$ cat src/rtl/meas_result_calc_pkg.sv
`default_nettype none
// ============================================================================
// Module      : meas_result_calc_pkg
// Description : Shared constants and FSM state type for the measurement
//               result calculator.
// Revision    : 1.0 - initial release
// ============================================================================
package meas_result_calc_pkg;

    localparam int F_REF_HZ_DEFAULT = 200_000_000;
    localparam int DUTY_SCALE       = 1000;
    localparam int PHASE_SCALE      = 3600;

    localparam int ST_FREQ_DZ  = 0;
    localparam int ST_DUTY_DZ  = 1;
    localparam int ST_PHASE_DZ = 2;
    localparam int ST_FREQ_SAT = 3;

    typedef enum logic [2:0] {
        S_IDLE  = 3'd0,
        S_FREQ  = 3'd1,
        S_DUTY  = 3'd2,
        S_PHASE = 3'd3,
        S_DONE  = 3'd4
    } meas_state_e;

endpackage
`default_nettype wire

$ cat src/rtl/meas_result_calc_seq_divider.sv
`default_nettype none
// ============================================================================
// Module      : seq_divider
// Description : Restoring divider, one quotient bit per cycle, fixed latency
//               of DIVIDEND_W+2 cycles including the divide-by-zero case.
// Revision    : 1.0 - initial release
// ============================================================================
module seq_divider #(
    parameter int DIVIDEND_W = 64,
    parameter int DIVISOR_W  = 33
) (
    input  logic                  clk,
    input  logic                  rst,
    input  logic                  i_start,
    input  logic [DIVIDEND_W-1:0] i_dividend,
    input  logic [DIVISOR_W-1:0]  i_divisor,
    output logic                  o_busy,
    output logic                  o_done,
    output logic [DIVIDEND_W-1:0] o_quotient,
    output logic                  o_div_zero
);

    localparam int CNT_W = $clog2(DIVIDEND_W);

    logic                  r_active;
    logic                  r_cap;
    logic                  r_dz;
    logic [CNT_W-1:0]      r_cnt;
    logic [DIVISOR_W-1:0]  r_rem;
    logic [DIVISOR_W-1:0]  r_divisor;
    logic [DIVIDEND_W-1:0] r_q;

    logic [DIVISOR_W:0]    w_rem_sh;
    logic                  w_ge;
    logic [DIVISOR_W-1:0]  w_diff;

    // Dividend bits shift out of r_q's top while quotient bits enter at the bottom.
    assign w_rem_sh = {r_rem, r_q[DIVIDEND_W-1]};
    assign w_ge     = (w_rem_sh >= {1'b0, r_divisor});
    assign w_diff   = w_rem_sh[DIVISOR_W-1:0] - r_divisor;

    always_ff @(posedge clk) begin
        if (rst) begin
            r_active  <= 1'b0;
            r_cap     <= 1'b0;
            r_dz      <= 1'b0;
            r_cnt     <= '0;
            r_rem     <= '0;
            r_divisor <= '0;
            r_q       <= '0;
        end else if (r_cap) begin
            r_cap <= 1'b0;
        end else if (r_active) begin
            // A zero divisor still walks the counter so latency is unchanged.
            if (!r_dz) begin
                r_rem <= w_ge ? w_diff : w_rem_sh[DIVISOR_W-1:0];
                r_q   <= {r_q[DIVIDEND_W-2:0], w_ge};
            end
            r_cnt <= r_cnt + 1'b1;
            if (r_cnt == CNT_W'(DIVIDEND_W - 1)) begin
                r_active <= 1'b0;
                r_cap    <= 1'b1;
            end
        end else if (i_start) begin
            r_active  <= 1'b1;
            r_dz      <= (i_divisor == '0);
            r_cnt     <= '0;
            r_rem     <= '0;
            r_divisor <= i_divisor;
            r_q       <= i_dividend;
        end
    end

    assign o_busy     = r_active | r_cap;
    assign o_done     = r_cap;
    assign o_quotient = r_dz ? '0 : r_q;
    assign o_div_zero = r_dz;

endmodule
`default_nettype wire

$ cat src/rtl/meas_result_calc.sv
`default_nettype none
// ============================================================================
// Module      : meas_result_calc
// Description : Converts gate counts to frequency, duty and phase using one
//               time-multiplexed sequential divider.
// Revision    : 1.0 - initial release
// ============================================================================
module meas_result_calc
    import meas_result_calc_pkg::*;
#(
    parameter int F_REF = F_REF_HZ_DEFAULT,
    parameter int CW    = 32,
    parameter int DIV_W = 64
) (
    input  logic          clk200M,
    input  logic          rst,
    input  logic          in_valid,
    input  logic [CW-1:0] x_count,
    input  logic [CW-1:0] r_count,
    input  logic [CW-1:0] xh_count,
    input  logic [CW-1:0] xl_count,
    input  logic [CW-1:0] xy_count,
    output logic          busy,
    output logic          out_valid,
    output logic [31:0]   freq_hz,
    output logic [9:0]    duty_pm,
    output logic [11:0]   phase_dx10,
    output logic [3:0]    status
);

    meas_state_e r_state, w_next;

    logic [CW-1:0]    r_x, r_r, r_xh, r_xl, r_xy;
    logic             r_busy, r_out_valid;
    logic [31:0]      r_freq_res, r_freq;
    logic [9:0]       r_duty_res, r_duty;
    logic [11:0]      r_phase_res, r_phase;
    logic [3:0]       r_st_res, r_status;

    logic [CW:0]      w_sum;
    logic [DIV_W-1:0] w_dividend;
    logic [CW:0]      w_divisor;
    logic             w_start, w_div_busy, w_div_done, w_div_zero;
    logic [DIV_W-1:0] w_quot;

    assign w_sum = {1'b0, r_xh} + {1'b0, r_xl};

    always_comb begin
        w_dividend = '0;
        w_divisor  = w_sum;
        case (r_state)
            S_FREQ: begin
                w_dividend = DIV_W'(r_x) * DIV_W'(F_REF);
                w_divisor  = {1'b0, r_r};
            end
            S_DUTY:  w_dividend = DIV_W'(r_xh) * DIV_W'(DUTY_SCALE);
            S_PHASE: w_dividend = DIV_W'(r_xy) * DIV_W'(PHASE_SCALE);
            default: ;
        endcase
    end

    // The divider's busy flag doubles as the "already launched" marker per state.
    assign w_start = (r_state inside {S_FREQ, S_DUTY, S_PHASE}) && !w_div_busy;

    seq_divider #(
        .DIVIDEND_W (DIV_W),
        .DIVISOR_W  (CW + 1)
    ) u_div (
        .clk        (clk200M),
        .rst        (rst),
        .i_start    (w_start),
        .i_dividend (w_dividend),
        .i_divisor  (w_divisor),
        .o_busy     (w_div_busy),
        .o_done     (w_div_done),
        .o_quotient (w_quot),
        .o_div_zero (w_div_zero)
    );

    always_comb begin
        w_next = r_state;
        case (r_state)
            S_IDLE:  if (in_valid)   w_next = S_FREQ;
            S_FREQ:  if (w_div_done) w_next = S_DUTY;
            S_DUTY:  if (w_div_done) w_next = S_PHASE;
            S_PHASE: if (w_div_done) w_next = S_DONE;
            S_DONE:  w_next = S_IDLE;
            default: w_next = S_IDLE;
        endcase
    end

    always_ff @(posedge clk200M) begin
        if (rst) begin
            r_state     <= S_IDLE;
            r_busy      <= 1'b0;
            r_out_valid <= 1'b0;
            r_x         <= '0;
            r_r         <= '0;
            r_xh        <= '0;
            r_xl        <= '0;
            r_xy        <= '0;
            r_freq_res  <= '0;
            r_duty_res  <= '0;
            r_phase_res <= '0;
            r_st_res    <= '0;
            r_freq      <= '0;
            r_duty      <= '0;
            r_phase     <= '0;
            r_status    <= '0;
        end else begin
            r_state     <= w_next;
            r_busy      <= (w_next != S_IDLE);
            r_out_valid <= (r_state == S_DONE);
            if (r_state == S_IDLE && in_valid) begin
                r_x  <= x_count;
                r_r  <= r_count;
                r_xh <= xh_count;
                r_xl <= xl_count;
                r_xy <= xy_count;
            end
            if (w_div_done) begin
                case (r_state)
                    S_FREQ: begin
                        r_st_res[ST_FREQ_DZ]  <= w_div_zero;
                        r_st_res[ST_FREQ_SAT] <= |w_quot[DIV_W-1:32];
                        r_freq_res <= (|w_quot[DIV_W-1:32]) ? 32'hFFFF_FFFF : w_quot[31:0];
                    end
                    S_DUTY: begin
                        r_st_res[ST_DUTY_DZ] <= w_div_zero;
                        r_duty_res <= (w_quot > DIV_W'(DUTY_SCALE)) ? 10'(DUTY_SCALE) : w_quot[9:0];
                    end
                    S_PHASE: begin
                        r_st_res[ST_PHASE_DZ] <= w_div_zero;
                        r_phase_res <= (w_quot > DIV_W'(PHASE_SCALE)) ? 12'(PHASE_SCALE) : w_quot[11:0];
                    end
                    default: ;
                endcase
            end
            if (r_state == S_DONE) begin
                r_freq   <= r_freq_res;
                r_duty   <= r_duty_res;
                r_phase  <= r_phase_res;
                r_status <= r_st_res;
            end
        end
    end

    assign busy       = r_busy;
    assign out_valid  = r_out_valid;
    assign freq_hz    = r_freq;
    assign duty_pm    = r_duty;
    assign phase_dx10 = r_phase;
    assign status     = r_status;

endmodule
`default_nettype wire

$ cat config.mk
export PLATFORM = asap7
export DESIGN_NAME = meas_result_calc
export DESIGN_NICKNAME = d
export VERILOG_FILES = /design/src/rtl/meas_result_calc_pkg.sv /design/src/rtl/meas_result_calc_seq_divider.sv /design/src/rtl/meas_result_calc.sv
export SDC_FILE = /design/constraint.sdc
export NUM_CORES = 2
export LEC_CHECK = 0
export BUFFER_PORTS_ARGS = -buffer_cell BUFx2_ASAP7_75t_R
export CAP_MARGIN = 40
export CORE_ASPECT_RATIO = 1.5
export CORE_MARGIN = 1.5
export CORE_UTILIZATION = 50
export CORNER = BC
export DETAILED_ROUTE_END_ITERATION = 16
export GPL_TIMING_DRIVEN = 0
export PLACE_DENSITY_LB_ADDON = 0.3
export SYNTH_ARGS = -nofsm -noshare
export SYNTH_HDL_FRONTEND = slang
export SYNTH_HIERARCHICAL = 1
export SYNTH_MINIMUM_KEEP_SIZE = 0
export SYNTH_SLANG_ARGS = --single-unit
$ cat constraint.sdc
# times in ps, capacitances in fF
create_clock -name clk200M -period 1371 [get_ports clk200M]
set_input_delay 274.2 -clock clk200M [delete_from_list [all_inputs] [get_ports clk200M]]
set_output_delay 274.2 -clock clk200M [all_outputs]
set_load 1 [all_outputs]
After elaboration in Yosys (flattened, before gate mapping):

Index checks and enable logic that the tools add are counted.

* output and inout port bits: 60
* input bits: 163
* register bits: 420
* logic and storage cells: 83

* reduce and logical (&&, ||, !) cells: 16
* bitwise gates (word level): 3
* multiply operators: 3
* order comparisons: 3
* eq/ne operators: 6
* add/sub/neg operators: 3
* mux-type cells: 24

Operators by type and width (number)
* 2-to-1 mux 64 bit: 4
* case mux 60 bit (3 select lines): 1
* 2-to-1 mux 33 bit: 5
* > comparator 64 x 10 -> 1 bit (second input constant): 1
* > comparator 64 x 12 -> 1 bit (second input constant): 1
* multiplier 32 x 19 -> 51 bit (second input constant): 1
* multiplier 32 x 8 -> 40 bit (second input constant): 1
* multiplier 32 x 7 -> 39 bit (second input constant): 1
* greater-or-equal comparator 34 x 33 -> 1 bit: 1
* adder 32 x 32 -> 33 bit: 1
* logical NOT 33 bit: 1
* subtractor 33 bit: 1
* 2-to-1 mux 32 bit: 1
* OR reduction 32 bit: 1
* 2-to-1 mux 12 bit: 1
* 2-to-1 mux 3 bit: 4
* 2-to-1 mux 6 bit: 2
* case mux 3 bit (4 select lines): 1
* 2-to-1 mux 10 bit: 1
* AND reduction 2 bit: 4
* adder 6 x 1 -> 6 bit (second input constant): 1
* equality test 3 x 2 -> 1 bit (second input constant): 2
* equality test 6 bit (second input constant): 1
* AND reduction 3 bit: 2
* other kinds (12): 18

Longest topological paths before layout:

* depth after elaboration: 5
* gate-level depth with buffers: 29
* depth with buffers taken out: 28

Modules after synthesis:

Netlist, hierarchy kept.

By module, submodules not included
* meas_result_calc: area each 490.923 sq um, seq. area each 81.940 sq um, cells an instance 3997, instances 1
* seq_divider: area each 136.965 sq um, seq. area each 40.532 sq um, cells an instance 1043, instances 1

Worst setup path before layout:

OpenSTA, ideal clock, no wires.

* kind: register to register
* start: register r_x[5]
* end: register u_div.r_q[52]
* arrival: 688.7 ps
* setup time: 13.1 ps
* data required time: 1357.9 ps
* path slack: 669.2 ps
* clock period less this slack: 701.8 ps
* stages on the path, launching flop included: 30
* cells stage by stage: DFFHQNx1 BUFx2 BUFx2 BUFx2 XNOR2x2 INVx1 FAx1 INVx1 OA211x2 OA21x2 AO21x1 FAx1 INVx1 FAx1 INVx1 FAx1 XOR2x2 NAND2x1 AO21x1 OR4x1 AO21x1 AO21x1 OA21x2 OA21x2 OA222x2 XNOR2x2 AND2x2 NAND2x1 OA211x2 AOI211x1

* word-level cells in the longest chain between the ends: 4

RTL lines
* from (decl): line meas_result_calc.sv:33 `logic [CW-1:0] r_x, r_r, r_xh, r_xl, r_xy;`
* from (signal assigned): line meas_result_calc.sv:115 `r_x <= x_count;`
* multiplier 32 x 19 -> 51 bit: line meas_result_calc.sv:53 `w_dividend = DIV_W'(r_x) * DIV_W'(F_REF);`
* case mux 60 bit (3 select lines): line meas_result_calc.sv:51 `case (r_state)`
* via w_dividend[52]: line meas_result_calc.sv:41 `logic [DIV_W-1:0] w_dividend;`
* 2-to-1 mux 64 bit: line meas_result_calc_seq_divider.sv:64 `end else if (i_start) begin`
* 2-to-1 mux 64 bit: line meas_result_calc_seq_divider.sv:53 `end else if (r_active) begin`
* to (signal assigned): line meas_result_calc_seq_divider.sv:57 `r_q <= {r_q[DIVIDEND_W-2:0], w_ge};`
* to (signal assigned): line meas_result_calc_seq_divider.sv:70 `r_q <= i_dividend;`
* to (decl): line meas_result_calc_seq_divider.sv:31 `logic [DIVIDEND_W-1:0] r_q;`

The timed path passes the listed nets, and every way through them passes these cells. The select of a mux whose other input is x is not followed.
A chain may end at the register's enable or synchronous reset.

Worst setup path in the final report:

Ends and elaborated chain as after synthesis.

==> tab_implementation.tex <==
\begin{tabular}{lr}
\hline
Metric & Value \\
\hline
\multicolumn{2}{l}{\textbf{Status}} \\
\quad Status & complete, no violations \\
\multicolumn{2}{l}{\textbf{Route}} \\
\quad DRT iter0 DRCs & 1175 \\
\quad Final routed wire length divided by cell count & approximately 2.7 um \\
\quad Via count of the routed design & 44500 \\
\quad Total DRC errors in the routed layout & 0 \\
\quad Post-detailed-route count of antenna-violating nets & 0 \\
\quad Ratio of routed vias to standard cells & 7.80 \\
\quad Number of iterations in the first detailed-routing pass & 4 \\
\quad WL final & 15500 um \\
\multicolumn{2}{l}{\textbf{Critical path}} \\
\quad Cell count along the critical path & 28 \\
\quad Critical Path End Type & register \\
\quad Buffers plus inverters on the worst setup path & 7 \\
\quad Most frequent CP cell & OA21x2 \\
\quad Slowest library cell on the worst path & FAx1 \\
\quad Largest fanout on the critical path & 10 \\
\quad Data required time at the worst endpoint & 1427 ps \\
\quad Crit path launch type & register \\
\quad Kind of cell adding the most delay to the critical path & compound AO/OA/AOI/OAI gates \\
\quad Largest incremental delay on the critical path & 63 ps \\
\quad Path depth of the worst reg2reg path & 28 \\
\quad Worst EP arrival & 822 ps \\
\quad WS Path Type & reg2reg \\
\multicolumn{2}{l}{\textbf{Clocking}} \\
\quad \# resized after CTS & 0 \\
\quad CTS Hold Bufs & 0 \\
\quad Maximum number of buffers from clock root to sink & 3 \\
\quad H-tree depth reported by CTS & 1 \\
\quad Clock tree from TritonCTS & built \\
\quad Clock insertion delay at the later pin of the skew report & 72 ps \\
\quad Clock Tree Root & BUFx16f \\
\quad Sinks on the clock net & 420 \\
\quad Num CTS Buffers & 23 \\
\quad Worst-path clk slew & 18 ps \\
\quad Number of setup buffers added after CTS & 0 \\
\multicolumn{2}{l}{\textbf{GRT}} \\
\quad Via count of the first global-routing pass & 41700 \\
\quad Largest net degree at the start of global routing & 28 \\
\quad Leftover overflow at the end of global routing & 0 \\
\quad Global router's overall resource usage & roughly 12\% \\
\quad First-pass GRT wire length & 23300 um \\
\multicolumn{2}{l}{\textbf{Layout}} \\
\quad Layout cell share with drive strength beyond 1 & 42.8\% \\
\quad Number of nets at the end of the flow & 5888 \\
\quad Core utilization of the finished layout & 53.7\% \\
\quad Antenna diodes & 0 \\
\quad Fill cell total of the finished layout & approximately 6700 \\
\quad Synth-to-Final Area Change & 6.78\% \\
\multicolumn{2}{l}{\textbf{Run}} \\
\quad Reported max-cap violation count & 0 \\
\multicolumn{2}{l}{\textbf{Floorplan}} \\
\quad Row cnt & 160 \\
\quad Height of the die & around 46 um \\
\quad Initial Utilization & 50.3\% \\
\quad Horizontal die dimension & 31.9 um \\
\quad Area of the die & 0.00148 sq mm \\
\quad Area of the core region & 0.00125 sq mm \\
\quad Number of ports placed on the die boundary & 223 \\
\multicolumn{2}{l}{\textbf{Yosys}} \\
\quad Netlist area before placement & 628 sq um \\
\quad Flops \& latches, synth & 420 \\
\quad Netlist cell types & 52 \\
\quad Average footprint of a synthesized cell & 0.125 sq um \\
\quad Cells taking the most area after synthesis & DFFHQNx1 20\%, FAx1 14\%, XNOR2x2 8.4\% \\
\quad Area share of the largest cell type after synthesis & 19.5\% \\
\quad Register area share after synthesis & 19.5\% \\
\quad Primary FF master, synth & DFFHQNx1 \\
\quad Library cell with the largest summed area after synthesis & DFFHQNx1 \\
\quad Ys async rst share & 0\% \\
\quad Number of standard cells after synthesis & around 5000 \\
\quad Warning count from the yosys run & 33 \\
\multicolumn{2}{l}{\textbf{Placed design}} \\
\quad Final weighted congestion of routability-driven global placement & 0.645 \\
\quad Setup slack after placement & 610 ps \\
\quad DP Wirelength & 13100 um \\
\quad \# port buffers & between 200 and 250 \\
\multicolumn{2}{l}{\textbf{Timing}} \\
\quad Max Clock Skew & between 9 and 10 ps \\
\quad Setup-violating endpoint count in the final report & 0 \\
\quad Fin. max-slew vios & 0 \\
\quad Post-layout min period & 766 ps \\
\quad Total negative slack for setup checks & 0 ps \\
\quad Fmax & 1310 MHz \\
\quad Pin slew with the least headroom to its limit & 125 ps \\
\quad Max-slew headroom & 61.0\% \\
\quad Final worst-path setup slack & slightly above 600 ps \\
\quad Final worst-path cycle share & 55.9\% \\
\quad Number of hold violations in the final report & 0 \\
\quad RSZ-0062 raised after global routing & false \\
\multicolumn{2}{l}{\textbf{Worst hold path}} \\
\quad Hold Crit Depth & 1 \\
\quad Path type of the worst min-delay path & reg2reg \\
\multicolumn{2}{l}{\textbf{Power}} \\
\quad Total power density per cell area & between 7000 and 8000 mW/mm\^{}2 \\
\quad Maximum VDD drop & 4.43 mV \\
\quad Leakage dissipation & between 400 and 500 nW \\
\quad Overall power after layout & 4.82 mW \\
\hline
\end{tabular}
==> cell families (layout without fill, tap and decap cells) <==
group	after synthesis	count (layout)	synth area share, %
AO/OA/AOI/OAI	1094	1094	20.7
AND/OR/NAND/NOR	1345	1345	19.1
flip-flops	420	420	19.5
buffers and inverters	1017	1279	8.57
other	1	7	0.00697
XOR/XNOR	599	599	15.4
adder cells (fa/ha/maj)	564	564	16.8
==> final timing paths <==
check / startpoint / to / slack (ps)
setup / recovery: r_x[5]$_SDFFE_PP0P_ / u_div/r_q[52]$_SDFFE_PP0P_ / 605
hold / removal: u_div/r_q[11]$_SDFFE_PP0P_ / u_div/r_q[11]$_SDFFE_PP0P_ / 43
setup reg to reg: r_x[5]$_SDFFE_PP0P_ / u_div/r_q[52]$_SDFFE_PP0P_ / 605
hold reg to reg: u_div/r_q[11]$_SDFFE_PP0P_ / u_div/r_q[11]$_SDFFE_PP0P_ / 43
==> sequential cells by signal, indices dropped and copies added, names as in the netlist, 6 cells and up <==
name	count
r_freq_res	32
r_r	32
duty_pm	10
r_x	32
r_duty_res	10
u_div/r_cnt	6
freq_hz	32
u_div/r_q	64
r_xl	32
r_phase_res	12
u_div/r_divisor	33
phase_dx10	12
u_div/r_rem	33
r_xy	32
r_xh	32
==> cells in the mapped netlist (14+ instances only) <==
master,n
NOR2x1,196
INVx1,715
XOR2x2,249
AO21x1,163
AOI21x1,21
OAI22x1,23
BUFx2,287
FAx1,432
OR2x2,141
NAND2x1,499
OA21x2,180
XNOR2x1,23
AOI211x1,66
OA211x2,413
AO32x1,48
DFFHQNx1,420
AND4x1,33
MAJx2,132
AO22x1,20
AND2x2,204
XNOR2x2,327
AO221x1,37
OR4x1,30
OR3x1,151
OR5x1,14
AND3x1,60
AO222x2,19
OAI21x1,60
==> per-layer routing <==
layer | routed length [um] | share of wire (%) | global-route usage (%)
M7 | 69 | 0.44 | 0.461
M6 | 1 | 0.0064 | 0.00820
M5 | 706 | 4.5 | 3.56
M4 | 1310 | 8.4 | 1.66
M3 | 8660 | 56 | 29.2
M2 | 4790 | 31 | 24.4
==> through the flow <==
stage	hold WS (ps)	cells	area (sq um)
finish	43.0	5709	670
global route	44.2	5709	670
CTS	43.3	5709	670
detailed placement	42.7	5669	656
global placement	42.6	5669	656
floorplan	41.2	5046	628
==> where the power goes <==
part | internal [mW] | switching, mW
registers | 0.523 | 0.0604
logic | 1.97 | 1.81
clock network | 0.272 | 0.190
total | 2.76 | 2.06
==> cell usage in the layout (no fill, tap or decap), types with 5 or more instances in the layout <==
cell type and count:
AOI22x1 6, INVx1 715, OR3x1 151, OA222x2 9, AND4x1 33, BUFx2 509, OR2x2 141, OAI22x1 23
AO221x1 37, AOI211x1 66, OA22x2 12, BUFx4f 6, XNOR2x2 327, DFFHQNx1 420, NAND3x1 6, OR5x1 14
OA211x2 413, AND2x2 204, BUFx3 5, AND3x1 60, OA21x2 180, AO31x2 8, FAx1 432, OR4x1 30
XNOR2x1 23, XOR2x2 249, TIELOx1 7, BUFx24 23, NAND2x1 499, AO22x1 20, AO32x1 48, AO222x2 19
AOI21x1 21, NOR2x1 196, MAJx2 132, AO21x1 163, OAI21x1 60
==> layout make-up <==
| cell class | instances | area, sq um | area share, % |
|---|---|---|---|
| tie | 7 | 0.306 | 0.0457 |
| inverter | 717 | 31.4 | 4.68 |
| sequential | 420 | 122 | 18.3 |
| buffer | 300 | 22.4 | 3.34 |
| tap | 401 | 11.7 | 1.74 |
| clock buffer | 31 | 12.0 | 1.78 |
| clock inverter | 9 | 2.48 | 0.370 |
| multi-input combinational | 3602 | 452 | 67.4 |
| timing repair buffer | 222 | 16.2 | 2.41 |
Power figures use the tool's default switching activity.
